<file path="src/rtl/maxi_rw_sequencer_if.sv">
// MAXIGP0 request/response channels plus the shared register-access port.
// The slave modport is the sequencer's view; master is the bus/regfile side.
interface maxi_rw_sequencer_if #(
  parameter int ID_WIDTH   = 12,
  parameter int ADDR_WIDTH = 32,
  parameter int DATA_WIDTH = 32,
  parameter int LEN_WIDTH  = 4
);
  logic                  AR__ENA;
  logic [ADDR_WIDTH-1:0] AR_addr;
  logic [ID_WIDTH-1:0]   AR_id;
  logic [LEN_WIDTH-1:0]  AR_len;
  logic                  AR__RDY;

  logic                  AW__ENA;
  logic [ADDR_WIDTH-1:0] AW_addr;
  logic [ID_WIDTH-1:0]   AW_id;
  logic [LEN_WIDTH-1:0]  AW_len;
  logic                  AW__RDY;

  logic                  W__ENA;
  logic [DATA_WIDTH-1:0] W_data;
  logic [ID_WIDTH-1:0]   W_id;
  logic                  W_last;
  logic                  W__RDY;

  logic                  R__ENA;
  logic [DATA_WIDTH-1:0] R_data;
  logic [ID_WIDTH-1:0]   R_id;
  logic                  R_last;
  logic [1:0]            R_resp;
  logic                  R__RDY;

  logic                  B__ENA;
  logic [ID_WIDTH-1:0]   B_id;
  logic [1:0]            B_resp;
  logic                  B__RDY;

  logic                  regRead__ENA;
  logic [ADDR_WIDTH-1:0] regRead_addr;
  logic                  regRead__RDY;
  logic [DATA_WIDTH-1:0] regReadData;

  logic                  regWrite__ENA;
  logic [ADDR_WIDTH-1:0] regWrite_addr;
  logic [DATA_WIDTH-1:0] regWrite_data;
  logic                  regWrite__RDY;

  modport slave (
    input  AR__ENA, AR_addr, AR_id, AR_len,
    output AR__RDY,
    input  AW__ENA, AW_addr, AW_id, AW_len,
    output AW__RDY,
    input  W__ENA, W_data, W_id, W_last,
    output W__RDY,
    output R__ENA, R_data, R_id, R_last, R_resp,
    input  R__RDY,
    output B__ENA, B_id, B_resp,
    input  B__RDY,
    output regRead__ENA, regRead_addr,
    input  regRead__RDY, regReadData,
    output regWrite__ENA, regWrite_addr, regWrite_data,
    input  regWrite__RDY
  );

  modport master (
    output AR__ENA, AR_addr, AR_id, AR_len,
    input  AR__RDY,
    output AW__ENA, AW_addr, AW_id, AW_len,
    input  AW__RDY,
    output W__ENA, W_data, W_id, W_last,
    input  W__RDY,
    input  R__ENA, R_data, R_id, R_last, R_resp,
    output R__RDY,
    input  B__ENA, B_id, B_resp,
    output B__RDY,
    input  regRead__ENA, regRead_addr,
    output regRead__RDY, regReadData,
    input  regWrite__ENA, regWrite_addr, regWrite_data,
    output regWrite__RDY
  );
endinterface

</file>
<file path="src/rtl/maxi_rw_sequencer.sv">
// Serialises MAXIGP0 read/write bursts onto one register-access port,
// round-robin between directions, generating R beats and B responses.
module maxi_rw_sequencer #(
  parameter int ID_WIDTH   = 12,
  parameter int ADDR_WIDTH = 32,
  parameter int DATA_WIDTH = 32,
  parameter int LEN_WIDTH  = 4
) (
  input logic CLK,
  input logic nRST,
  maxi_rw_sequencer_if.slave bus
);
  localparam logic [ADDR_WIDTH-1:0] STRIDE = ADDR_WIDTH'(DATA_WIDTH / 8);
  localparam logic [LEN_WIDTH-1:0]  ONE    = LEN_WIDTH'(1);

  typedef enum logic [1:0] {
    IDLE, RD_BURST, WR_BURST, WR_RESP
  } state_e;

  state_e                state_q, state_d;
  logic [ADDR_WIDTH-1:0] addr_q, addr_d;
  logic [ID_WIDTH-1:0]   id_q, id_d;
  logic [LEN_WIDTH-1:0]  count_q, count_d;
  logic                  last_was_write_q, last_was_write_d;
  logic                  err_q, err_d;

  logic rd_grant, wr_grant;
  logic rd_beat, wr_beat;
  logic cnt_zero, id_hit;

  // Read wins a tie unless it also won the previous grant
  assign rd_grant = bus.AR__ENA && (!bus.AW__ENA || last_was_write_q);
  assign wr_grant = bus.AW__ENA && !rd_grant;
  assign rd_beat  = bus.R__RDY && bus.regRead__RDY;
  assign wr_beat  = bus.W__ENA && bus.regWrite__RDY;
  assign cnt_zero = (count_q == '0);
  assign id_hit   = (bus.W_id == id_q);

  always_ff @(posedge CLK or posedge nRST) begin
    if (nRST) begin
      state_q          <= IDLE;
      addr_q           <= '0;
      id_q             <= '0;
      count_q          <= '0;
      last_was_write_q <= 1'b1;
      err_q            <= 1'b0;
    end else begin
      state_q          <= state_d;
      addr_q           <= addr_d;
      id_q             <= id_d;
      count_q          <= count_d;
      last_was_write_q <= last_was_write_d;
      err_q            <= err_d;
    end
  end

  always_comb begin
    state_d          = state_q;
    addr_d           = addr_q;
    id_d             = id_q;
    count_d          = count_q;
    last_was_write_d = last_was_write_q;
    err_d            = err_q;

    bus.AR__RDY       = 1'b0;
    bus.AW__RDY       = 1'b0;
    bus.W__RDY        = 1'b0;
    bus.R__ENA        = 1'b0;
    bus.R_data        = '0;
    bus.R_id          = '0;
    bus.R_last        = 1'b0;
    bus.R_resp        = 2'b00;
    bus.B__ENA        = 1'b0;
    bus.B_id          = '0;
    bus.B_resp        = 2'b00;
    bus.regRead__ENA  = 1'b0;
    bus.regRead_addr  = '0;
    bus.regWrite__ENA = 1'b0;
    bus.regWrite_addr = '0;
    bus.regWrite_data = '0;

    unique case (state_q)
      IDLE: begin
        // Async reset parks the FSM here; keep readies quiet while held
        bus.AR__RDY = rd_grant && !nRST;
        bus.AW__RDY = wr_grant && !nRST;
        if (rd_grant) begin
          addr_d           = bus.AR_addr;
          id_d             = bus.AR_id;
          count_d          = bus.AR_len;
          last_was_write_d = 1'b0;
          state_d          = RD_BURST;
        end else if (wr_grant) begin
          addr_d           = bus.AW_addr;
          id_d             = bus.AW_id;
          count_d          = bus.AW_len;
          err_d            = 1'b0;
          last_was_write_d = 1'b1;
          state_d          = WR_BURST;
        end
      end
      RD_BURST: begin
        bus.regRead__ENA = rd_beat;
        bus.regRead_addr = addr_q;
        bus.R__ENA       = rd_beat;
        bus.R_data       = bus.regReadData;
        bus.R_id         = id_q;
        bus.R_last       = cnt_zero;
        if (rd_beat) begin
          addr_d = addr_q + STRIDE;
          if (cnt_zero) state_d = IDLE;
          else count_d = count_q - ONE;
        end
      end
      WR_BURST: begin
        bus.W__RDY        = bus.regWrite__RDY;
        bus.regWrite_addr = addr_q;
        bus.regWrite_data = bus.W_data;
        if (wr_beat) begin
          bus.regWrite__ENA = id_hit;
          if (!id_hit || (bus.W_last != cnt_zero)) err_d = 1'b1;
          addr_d = addr_q + STRIDE;
          // Beat count, not W_last, terminates the burst
          if (cnt_zero) state_d = WR_RESP;
          else count_d = count_q - ONE;
        end
      end
      WR_RESP: begin
        bus.B__ENA = 1'b1;
        bus.B_id   = id_q;
        bus.B_resp = err_q ? 2'b10 : 2'b00;
        if (bus.B__RDY) state_d = IDLE;
      end
      default: state_d = IDLE;
    endcase
  end
endmodule

</file>
<file path="src/flat_wrapper.sv">
// flat-port wrapper written by rule: the top's interface ports become plain ports
module maxi_rw_sequencer_flat 
#(
  parameter int ID_WIDTH   = 12,
  parameter int ADDR_WIDTH = 32,
  parameter int DATA_WIDTH = 32,
  parameter int LEN_WIDTH  = 4
)
  (CLK, nRST, bus_AR__ENA, bus_AR_addr, bus_AR_id, bus_AR_len, bus_AR__RDY, bus_AW__ENA, bus_AW_addr, bus_AW_id, bus_AW_len, bus_AW__RDY, bus_W__ENA, bus_W_data, bus_W_id, bus_W_last, bus_W__RDY, bus_R__ENA, bus_R_data, bus_R_id, bus_R_last, bus_R_resp, bus_R__RDY, bus_B__ENA, bus_B_id, bus_B_resp, bus_B__RDY, bus_regRead__ENA, bus_regRead_addr, bus_regRead__RDY, bus_regReadData, bus_regWrite__ENA, bus_regWrite_addr, bus_regWrite_data, bus_regWrite__RDY);
  maxi_rw_sequencer_if #(.ID_WIDTH(ID_WIDTH), .ADDR_WIDTH(ADDR_WIDTH), .DATA_WIDTH(DATA_WIDTH), .LEN_WIDTH(LEN_WIDTH)) bus_i ();
  input logic CLK;
  input logic nRST;
  input wire logic [$bits(bus_i.AR__ENA)-1:0] bus_AR__ENA;
  input wire logic [$bits(bus_i.AR_addr)-1:0] bus_AR_addr;
  input wire logic [$bits(bus_i.AR_id)-1:0] bus_AR_id;
  input wire logic [$bits(bus_i.AR_len)-1:0] bus_AR_len;
  output wire logic [$bits(bus_i.AR__RDY)-1:0] bus_AR__RDY;
  input wire logic [$bits(bus_i.AW__ENA)-1:0] bus_AW__ENA;
  input wire logic [$bits(bus_i.AW_addr)-1:0] bus_AW_addr;
  input wire logic [$bits(bus_i.AW_id)-1:0] bus_AW_id;
  input wire logic [$bits(bus_i.AW_len)-1:0] bus_AW_len;
  output wire logic [$bits(bus_i.AW__RDY)-1:0] bus_AW__RDY;
  input wire logic [$bits(bus_i.W__ENA)-1:0] bus_W__ENA;
  input wire logic [$bits(bus_i.W_data)-1:0] bus_W_data;
  input wire logic [$bits(bus_i.W_id)-1:0] bus_W_id;
  input wire logic [$bits(bus_i.W_last)-1:0] bus_W_last;
  output wire logic [$bits(bus_i.W__RDY)-1:0] bus_W__RDY;
  output wire logic [$bits(bus_i.R__ENA)-1:0] bus_R__ENA;
  output wire logic [$bits(bus_i.R_data)-1:0] bus_R_data;
  output wire logic [$bits(bus_i.R_id)-1:0] bus_R_id;
  output wire logic [$bits(bus_i.R_last)-1:0] bus_R_last;
  output wire logic [$bits(bus_i.R_resp)-1:0] bus_R_resp;
  input wire logic [$bits(bus_i.R__RDY)-1:0] bus_R__RDY;
  output wire logic [$bits(bus_i.B__ENA)-1:0] bus_B__ENA;
  output wire logic [$bits(bus_i.B_id)-1:0] bus_B_id;
  output wire logic [$bits(bus_i.B_resp)-1:0] bus_B_resp;
  input wire logic [$bits(bus_i.B__RDY)-1:0] bus_B__RDY;
  output wire logic [$bits(bus_i.regRead__ENA)-1:0] bus_regRead__ENA;
  output wire logic [$bits(bus_i.regRead_addr)-1:0] bus_regRead_addr;
  input wire logic [$bits(bus_i.regRead__RDY)-1:0] bus_regRead__RDY;
  input wire logic [$bits(bus_i.regReadData)-1:0] bus_regReadData;
  output wire logic [$bits(bus_i.regWrite__ENA)-1:0] bus_regWrite__ENA;
  output wire logic [$bits(bus_i.regWrite_addr)-1:0] bus_regWrite_addr;
  output wire logic [$bits(bus_i.regWrite_data)-1:0] bus_regWrite_data;
  input wire logic [$bits(bus_i.regWrite__RDY)-1:0] bus_regWrite__RDY;
  assign bus_i.AR__ENA = bus_AR__ENA;
  assign bus_i.AR_addr = bus_AR_addr;
  assign bus_i.AR_id = bus_AR_id;
  assign bus_i.AR_len = bus_AR_len;
  assign bus_AR__RDY = bus_i.AR__RDY;
  assign bus_i.AW__ENA = bus_AW__ENA;
  assign bus_i.AW_addr = bus_AW_addr;
  assign bus_i.AW_id = bus_AW_id;
  assign bus_i.AW_len = bus_AW_len;
  assign bus_AW__RDY = bus_i.AW__RDY;
  assign bus_i.W__ENA = bus_W__ENA;
  assign bus_i.W_data = bus_W_data;
  assign bus_i.W_id = bus_W_id;
  assign bus_i.W_last = bus_W_last;
  assign bus_W__RDY = bus_i.W__RDY;
  assign bus_R__ENA = bus_i.R__ENA;
  assign bus_R_data = bus_i.R_data;
  assign bus_R_id = bus_i.R_id;
  assign bus_R_last = bus_i.R_last;
  assign bus_R_resp = bus_i.R_resp;
  assign bus_i.R__RDY = bus_R__RDY;
  assign bus_B__ENA = bus_i.B__ENA;
  assign bus_B_id = bus_i.B_id;
  assign bus_B_resp = bus_i.B_resp;
  assign bus_i.B__RDY = bus_B__RDY;
  assign bus_regRead__ENA = bus_i.regRead__ENA;
  assign bus_regRead_addr = bus_i.regRead_addr;
  assign bus_i.regRead__RDY = bus_regRead__RDY;
  assign bus_i.regReadData = bus_regReadData;
  assign bus_regWrite__ENA = bus_i.regWrite__ENA;
  assign bus_regWrite_addr = bus_i.regWrite_addr;
  assign bus_regWrite_data = bus_i.regWrite_data;
  assign bus_i.regWrite__RDY = bus_regWrite__RDY;
  maxi_rw_sequencer #(.ID_WIDTH(ID_WIDTH), .ADDR_WIDTH(ADDR_WIDTH), .DATA_WIDTH(DATA_WIDTH), .LEN_WIDTH(LEN_WIDTH)) u_core (.CLK(CLK), .nRST(nRST), .bus(bus_i));
endmodule
</file>
<file path="config.mk">
export PLATFORM = ihp-sg13g2
export DESIGN_NAME = maxi_rw_sequencer_flat
export DESIGN_NICKNAME = d
export VERILOG_FILES = /design/src/rtl/maxi_rw_sequencer_if.sv /design/src/rtl/maxi_rw_sequencer.sv /design/src/flat_wrapper.sv
export SDC_FILE = /design/constraint.sdc
export NUM_CORES = 1
export LEC_CHECK = 0
export ABC_AREA = 1
export BUFFER_PORTS_ARGS = -buffer_cell sg13g2_buf_2
export CELL_PAD_IN_SITES_DETAIL_PLACEMENT = 0
export CELL_PAD_IN_SITES_GLOBAL_PLACEMENT = 2
export CORE_UTILIZATION = 25
export CTS_BUF_LIST = sg13g2_buf_4
export CTS_CLUSTER_DIAMETER = 40
export DETAILED_ROUTE_END_ITERATION = 10
export GPL_TIMING_DRIVEN = 0
export PLACE_DENSITY_LB_ADDON = 0.1
export SLEW_MARGIN = 20
export SYNTH_ARGS = -nofsm -noshare
export SYNTH_HDL_FRONTEND = slang
export SYNTH_SLANG_ARGS = --single-unit
</file>
<file path="constraint.sdc">
create_clock -name CLK -period 3.7 [get_ports CLK]
set_input_delay 0.74 -clock CLK [delete_from_list [all_inputs] [get_ports CLK]]
set_output_delay 0.74 -clock CLK [all_outputs]
set_load 0.01 [all_outputs]
</file>
==> reports/qor.txt, run 1 <==
=====================================================================================
Setup TNS                                                                        0 ns
Result of the run                                                        complete, no violations
Die extent in x                                                                212 µm
Initial DRT Pass Iterations                                                         4
Synth warnings                                                                      1
Via count of the first global-routing pass                                       5997
Final period utilization                                                        88.8%
Avg WL per Cell                                                               30.1 µm
Worst ir drop on vdd                                                        0.00306 V
Crit start category                                                        input port
Worst r2r src                                                            u_core.addr_q[4]$_DFFE_PP0P_
# DRC                                                                               0
Critical path arrival                                                         2.55 ns
Layout fillers                                                                   2136
Setup slack on the worst flop-to-flop path                                    1.11 ns
Endpoint class of the critical path                                       output port
Full die area                                                              0.0449 mm²
Worst min path class                                                     flop to flop
Detailed Route Iter0 Violations                                                   271
Dominant cell type by area after synthesis                               sg13g2_dfrbpq_1
Via count                                                                        5607
Tightest slew margin relative to the limit                                      89.8%
Overall global routing resource usage                                           9.27%
Overflow left after global routing                                                  0
# port buffers                                                                    342
Number of placement rows                                                           46
Number of failing hold endpoints at the final stage                                 0
Average vias per placed instance                                                 5.23
RSZ-0062 raised after global routing                                            false
Final number of setup-violating endpoints                                           0
Total inserted antenna cells                                                        0
Drt total wl                                                                  32.2 mm
IO Count                                                                          346
Total power density per cell area                                          317 mW/mm²
Wire length of the first global-routing pass                                  46.5 mm
Wire length the detailed router placed on Metal2                              16.6 mm
Post-CTS Setup Bufs                                                                 0
Final Total Pwr                                                               3.63 mW
Post-synthesis sequential element count                                            52
Total number of H-tree levels                                                       3
Static leakage                                                                1250 nW
Worst reg2reg path depth                                                           16
Number of instances in the synthesized netlist                                    666
Effective utilization at floorplan                                              25.5%
Max Cap Violations                                                                  0
Maximum net fanout on the critical path                                             8
Fin crit period                                                               3.29 ns
Library cells used by synthesis                                                    31
Leading post-synthesis cells by cell area                                sg13g2_dfrbpq_1, sg13g2_nor2_1, sg13g2_nor2b_1
Hold path startpoint                                                     u_core.last_was_write_q$_DFFE_PP1P_
Maximum achievable frequency                                                  304 MHz
Portion of the post-synthesis area used by sequential elements                  32.5%
Tap cell count                                                                      0
Number of buffers inserted for hold repair after clock tree synthesis               0
Pin count of the biggest net entering global routing                                9
Crit Path Class                                                          input port to output port
Placed instance area                                                       0.0113 mm²
Clock buffer count from CTS                                                         9
Area share of the largest cell type after synthesis                             32.5%
Root Buffer                                                              sg13g2_buf_4
HPWL after detailed placement                                                 28.2 mm
Std-Cell Core Area                                                         0.0307 mm²
Vertical extent of the die                                                     212 µm
Top_reg_cell synth                                                       sg13g2_dfrbpq_1
Max-fanout violation count                                                          0
Post-Route Skew                                                             0.0119 ns
Share of post-route cells with drive strength above 1                           34.8%
Number of antenna violations at the first check in global routing                   0
Required time at the endpoint of the critical path                            2.96 ns
Clock tree from TritonCTS                                                       built
Post-synthesis average cell area                                             11.8 µm²
Transition time at the pin with the least slew margin                        0.257 ns
Worst Hold Path EP                                                       u_core.last_was_write_q$_DFFE_PP1P_
Final number of max-transition violations                                           0
Clock-pin slew of the registers on the worst-case setup and hold paths        0.06 ns
CTS Sinks                                                                          52
Maximum clock path buffer count                                                     2
Post-route cell area                                                       0.0115 mm²
Number of nets in the finished design                                            1252
RR Endpoint                                                              u_core.addr_q[31]$_DFFE_PP0P_
Clock latency reported for the late side of the worst-skew pair               0.24 ns
Metal4 routed wirelength                                                       217 µm
Metal3 WL                                                                     15.4 mm
Global placer's final weighted congestion                                       0.573
Resized cells post-CTS                                                              0
Post-Synthesis Cell Area                                                  0.00783 mm²
Worst Hold Path Cells                                                               2
Area added between synthesis and finish                                         46.3%
DRT antenna net count                                                               0
=====================================================================================
logic make-up after synthesis:
| logic type | synth area share [%] |
|---|---|
| multiplexers | 4.89 |
| AND/OR/NAND/NOR | 34.2 |
| other | 0.0927 |
| AO/OA/AOI/OAI | 16.6 |
| flip-flops | 32.5 |
| XOR/XNOR | 0.927 |
| buffers and inverters | 10.8 |
cell usage in the layout (no fill, tap or decap), types with 2 or more instances in the layout:
cell	Yosys	layout
sg13g2_a21oi_1	52	52
sg13g2_mux2_1	20	20
sg13g2_xnor2_1	3	3
sg13g2_and2_1	2	2
sg13g2_nand3_1	25	25
sg13g2_tielo	1	3
sg13g2_nand2_2	4	4
sg13g2_nor3_2	6	6
sg13g2_xor2_1	2	2
sg13g2_a221oi_1	4	4
sg13g2_nand2b_1	28	28
sg13g2_buf_1	39	87
sg13g2_a22oi_1	26	26
sg13g2_nor2_1	130	130
sg13g2_inv_2	3	3
sg13g2_inv_1	82	86
sg13g2_buf_4	3	12
sg13g2_nor3_1	8	8
sg13g2_o21ai_1	48	48
sg13g2_dfrbpq_1	52	52
sg13g2_buf_2	0	343
sg13g2_nand2_1	46	46
sg13g2_a21o_1	3	3
sg13g2_nand4_1	4	4
sg13g2_nor2b_1	68	68
synth_stat cells (4+ instances only):
library cell and instances:
sg13g2_nor3_1 8, sg13g2_nand2_1 46, sg13g2_dfrbpq_1 52, sg13g2_nand2_2 4
sg13g2_nand3_1 25, sg13g2_nand2b_1 28, sg13g2_nor2_1 130, sg13g2_nor3_2 6
sg13g2_nor2b_1 68, sg13g2_a21oi_1 52, sg13g2_mux2_1 20, sg13g2_a221oi_1 4
sg13g2_o21ai_1 48, sg13g2_a22oi_1 26, sg13g2_inv_1 82, sg13g2_buf_1 39
sg13g2_nand4_1 4
where the power goes:
group	internal (mW)	switching (mW)
logic	0.824	1.30
clock network	0.0934	0.139
registers	1.17	0.110
how the worst max path moves through the flow:
stage | slack [ns] | endpoint | cells past startpoint | from
after global routing | 0.13 | bus_AW__RDY | 16 | bus_AW__ENA
after detailed placement | 0.27 | bus_AW__RDY | 16 | bus_AW__ENA
after CTS | 0.26 | bus_AW__RDY | 16 | bus_AW__ENA
after global placement | 0.50 | bus_AW__RDY | 14 | bus_AW__ENA
final | 0.41 | bus_AW__RDY | 16 | bus_AW__ENA
after floorplan | 1.20 | bus_AW__RDY | 12 | bus_AW__ENA
registers in the layout, summed over array words and instances, names as in the netlist:
register / flops
u_core.state_q: 2
u_core.id_q: 12
u_core.addr_q: 32
u_core.last_was_write_q: 1
u_core.err_q: 1
u_core.count_q: 4
worst max-delay path, stage by stage:
cell and delay, ns:
sg13g2_buf_2 0.07, sg13g2_nand2_1 0.04, sg13g2_nand2_1 0.05, sg13g2_buf_1 0.11, sg13g2_buf_1 0.18, sg13g2_inv_1 0.13, sg13g2_buf_2 0.20, sg13g2_nor2_1 0.09
sg13g2_nand2b_1 0.05, sg13g2_nand3_1 0.09, sg13g2_nor2_1 0.13, sg13g2_inv_1 0.13, sg13g2_nor2_1 0.18, sg13g2_inv_1 0.11, sg13g2_nor3_1 0.11, sg13g2_buf_2 0.13
stage by stage:
| stage | utilization (%) | worst slack [ns] | hold WS [ns] | cells |
|---|---|---|---|---|
| floorplan | - | 1.20 | 0.269 | 668 |
| global placement | 35.6 | 0.501 | 0.286 | 1010 |
| detailed placement | 36.8 | 0.272 | 0.288 | 1059 |
| CTS | 37.3 | 0.262 | 0.305 | 1072 |
| global route | 37.3 | 0.127 | 0.325 | 1072 |
| finish | 37.3 | 0.413 | 0.299 | 1072 |
cell type report:
cell class | instances | area (µm²) | area share [%]
inverters | 86 | 479 | 4.18
flip-flops and latches | 52 | 2550 | 22.2
tie cells | 3 | 21.8 | 0.190
clock buffers | 9 | 131 | 1.14
repair buffers | 391 | 3460 | 30.2
clock inverters | 4 | 21.8 | 0.190
plain buffers | 44 | 365 | 3.18
multi-input cells | 483 | 4430 | 38.7
per-layer routing:
metal / vias to the layer above / track usage [%] / part of all wire (%)
Metal1: 2984 / - / -
Metal2: 2565 / 21.9 / 51
Metal3: 58 / 15.8 / 48
Metal4: 0 / 0 / 0.67
Metal5: - / 0 / 0
(Power assumes the default switching activity.)
==> inputs of run 2 (changes only) <==
Settings changed: CELL_PAD_IN_SITES_DETAIL_PLACEMENT 0 to not set, CELL_PAD_IN_SITES_GLOBAL_PLACEMENT 2 to not set, CORE_UTILIZATION 25 to 49, PLACE_DENSITY set to 0.9, PLACE_DENSITY_LB_ADDON 0.1 to not set.
==> reports/qor.txt, run 2 (synthesis results as in run 1) <==
=====================================================================================
Final period utilization                                                        86.0%   was 88.8%
Net switching power of the design                                             1.52 mW   was 1.55 mW
Setup TNS                                                                        0 ns   unchanged
Max-fanout violation count                                                          0   unchanged
Largest registers                                                        u_core.addr_q (32), u_core.id_q (12), u_core.count_q (4)   unchanged
Portion of total power attributed to the clock network                           6.1%   was 6.4%
Final number of setup-violating endpoints                                           0   unchanged
Global placer's final weighted congestion                                       0.596   was 0.573
DRT antenna net count                                                               0   unchanged
Metal3 WL                                                                     12.8 mm   was 15.4 mm
Root Buffer                                                              sg13g2_buf_4   unchanged
Register with the highest flop count                                     u_core.addr_q   unchanged
Wire length the detailed router placed on Metal2                              14.3 mm   was 16.6 mm
Total power density per cell area                                          314 mW/mm²   was 317 mW/mm²
Total placed cells including tap cells                                           1059   unchanged
Overall global routing resource usage                                           13.8%   was 9.27%
Wire length of the first global-routing pass                                  40.9 mm   was 46.5 mm
Critical Path Start                                                       bus_AW__ENA   unchanged
Area added between synthesis and finish                                         46.3%   about the same
Number of failing hold endpoints at the final stage                                 0   unchanged
Number of nets in the finished design                                            1252   unchanged
Overflow left after global routing                                                  0   unchanged
# DRC                                                                               0   unchanged
Die extent in x                                                                161 µm   was 212 µm
Clock latency reported for the late side of the worst-skew pair               0.23 ns   was 0.24 ns
Worst r2r src                                                            u_core.addr_q[2]$_DFFE_PP0P_   was u_core.addr_q[4]$_DFFE_PP0P_
Placed instance area                                                       0.0113 mm²   unchanged
Clock tree from TritonCTS                                                       built   unchanged
End point of the critical path                                            bus_AW__RDY   unchanged
Tap cell count                                                                      0   unchanged
Commonest cells after routing, fill and taps aside                       sg13g2_buf_2, sg13g2_nor2_1, sg13g2_buf_1   unchanged
Static leakage                                                                 338 nW   was 1250 nW
Crit Path Class                                                          input port to output port   unchanged
Number of buffers inserted for hold repair after clock tree synthesis               0   unchanged
Final number of max-transition violations                                           0   unchanged
Pin count of the biggest net entering global routing                                9   unchanged
Setup slack on the worst flop-to-flop path                                    1.06 ns   was 1.11 ns
Register share of total power                                                   35.8%   was 35.1%
Worst Hold Path Cells                                                               2   unchanged
Uppermost signal routing layer after detailed routing                          Metal4   unchanged
Internal                                                                      2.08 mW   about the same
Maximum net fanout on the critical path                                             8   unchanged
Drt total wl                                                                  28.2 mm   was 32.2 mm
Cell Count, Final, Fillers Out                                                   1072   unchanged
Share of total power consumed by net switching                                  42.1%   was 42.7%
Maximum achievable frequency                                                  314 MHz   was 304 MHz
Worst slack after detailed placement                                         0.479 ns   was 0.272 ns
Number of antenna violations at the first check in global routing                   0   unchanged
Avg WL per Cell                                                               26.3 µm   was 30.1 µm
RSZ-0062 raised after global routing                                            false   unchanged
Portion of total power attributed to combinational logic                        58.1%   was 58.4%
Worst Setup Slack, final                                                     0.520 ns   was 0.413 ns
Max Cap Violations                                                                  0   unchanged
Vertical extent of the die                                                     161 µm   was 212 µm
Number of placement rows                                                           33   was 46
Average vias per placed instance                                                 5.43   was 5.23
Effective utilization at floorplan                                              49.9%   was 25.5%
Max reg flops                                                                      32   unchanged
Post-CTS Setup Bufs                                                                 0   unchanged
RR Endpoint                                                              u_core.addr_q[31]$_DFFE_PP0P_   unchanged
Worst ir drop on vdd                                                        0.00692 V   was 0.00306 V
CTS Sinks                                                                          52   unchanged
Clock-pin slew of the registers on the worst-case setup and hold paths        0.05 ns   was 0.06 ns
Share of post-route cells with drive strength above 1                           34.7%   was 34.8%
IO Count                                                                          346   unchanged
Via count                                                                        5819   was 5607
Required time at the endpoint of the critical path                            2.96 ns   about the same
Commonest non-fill, non-tap cell in the layout                           sg13g2_buf_2   unchanged
Result of the run                                                        complete, no violations   unchanged
Resized cells post-CTS                                                              0   unchanged
Endpoint class of the critical path                                       output port   unchanged
Transition time at the pin with the least slew margin                        0.264 ns   was 0.257 ns
Critical path arrival                                                         2.44 ns   was 2.55 ns
Fin crit period                                                               3.18 ns   was 3.29 ns
Post-Route Skew                                                            0.00502 ns   was 0.0119 ns
Metal4 routed wirelength                                                      1.10 mm   was 217 µm
Maximum clock path buffer count                                                     2   unchanged
Crit start category                                                        input port   unchanged
Full die area                                                              0.0261 mm²   was 0.0449 mm²
Initial DRT Pass Iterations                                                         5   was 4
Worst min path class                                                     flop to flop   unchanged
Worst reg2reg path depth                                                           17   was 16
Layout fillers                                                                    810   was 2136
HPWL after detailed placement                                                 24.6 mm   was 28.2 mm
Via count of the first global-routing pass                                       5692   was 5997
Detailed Route Iter0 Violations                                                   398   was 271
# port buffers                                                                    342   unchanged
Clock buffer count from CTS                                                         9   unchanged
Tightest slew margin relative to the limit                                      89.5%   was 89.8%
Post-route cell area                                                       0.0115 mm²   about the same
Std-Cell Core Area                                                         0.0157 mm²   was 0.0307 mm²
Total number of H-tree levels                                                       3   unchanged
Total inserted antenna cells                                                        0   unchanged
=====================================================================================
run 2: changes by cell type in the layout (fill, tap and decap cells not counted):
| cell | previous run | this run |
|---|---|---|
| sg13g2_buf_1 | 87 | 88 |
| sg13g2_buf_2 | 343 | 342 |
run 2: power by group through the flow:
stage	sequential [mW]	combinational, mW	clock [mW]
3_3_place_gp	1.29	1.91	0
6_report	1.29	2.09	0.220
2_1_floorplan	1.26	1.22	0
3_5_place_dp	1.29	2.07	0
5_1_grt	1.31	2.30	0.242
4_1_cts	1.29	2.07	0.222
run 2: critical path, cell delays in order:
cell and delay (ns):
sg13g2_buf_2 0.06, sg13g2_nand2_1 0.04, sg13g2_nand2_1 0.04, sg13g2_buf_1 0.11, sg13g2_buf_1 0.18, sg13g2_inv_1 0.10
sg13g2_buf_1 0.21, sg13g2_nor2_1 0.09, sg13g2_nand2b_1 0.05, sg13g2_nand3_1 0.09, sg13g2_nor2_1 0.12, sg13g2_inv_1 0.13
sg13g2_nor2_1 0.13, sg13g2_inv_1 0.12, sg13g2_nor3_1 0.11, sg13g2_buf_2 0.12
run 2: routing by layer:
layer   GRT usage [%]  up-vias
Metal5              0        -
Metal3           22.0      187
Metal4          0.279        0
Metal2           34.6     2653
Metal1              -     2979
run 2: area by class of cell:
class	instances	area (µm²)	share of cell area (%)
Buffer	44	365	3.18
Clock buffer	9	131	1.14
Clock inverter	4	21.8	0.190
Inverter	86	479	4.18
Multi-Input combinational cell	483	4430	38.7
Sequential cell	52	2550	22.2
Tie cell	3	21.8	0.190
Timing Repair Buffer	391	3460	30.2
run 2: how the worst min path moves through the flow:
stage	start	endpoint	slack (ns)
5_1_grt	u_core.last_was_write_q$_DFFE_PP1P_	u_core.last_was_write_q$_DFFE_PP1P_	0.32
3_5_place_dp	u_core.last_was_write_q$_DFFE_PP1P_	u_core.last_was_write_q$_DFFE_PP1P_	0.29
2_1_floorplan	u_core.last_was_write_q$_DFFE_PP1P_	u_core.last_was_write_q$_DFFE_PP1P_	0.27
4_1_cts	u_core.last_was_write_q$_DFFE_PP1P_	u_core.last_was_write_q$_DFFE_PP1P_	0.30
3_3_place_gp	u_core.last_was_write_q$_DFFE_PP1P_	u_core.last_was_write_q$_DFFE_PP1P_	0.28
6_report	u_core.last_was_write_q$_DFFE_PP1P_	u_core.last_was_write_q$_DFFE_PP1P_	0.30
run 2: metrics by stage:
step                power (mW)  util (%)  hold WS (ns)
floorplan                 2.47         -         0.269
global placement          3.20      69.8         0.284
detailed placement        3.37      72.0         0.287
CTS                       3.58      73.0         0.300
global route              3.85      73.0         0.315
finish                    3.60      73.0         0.296
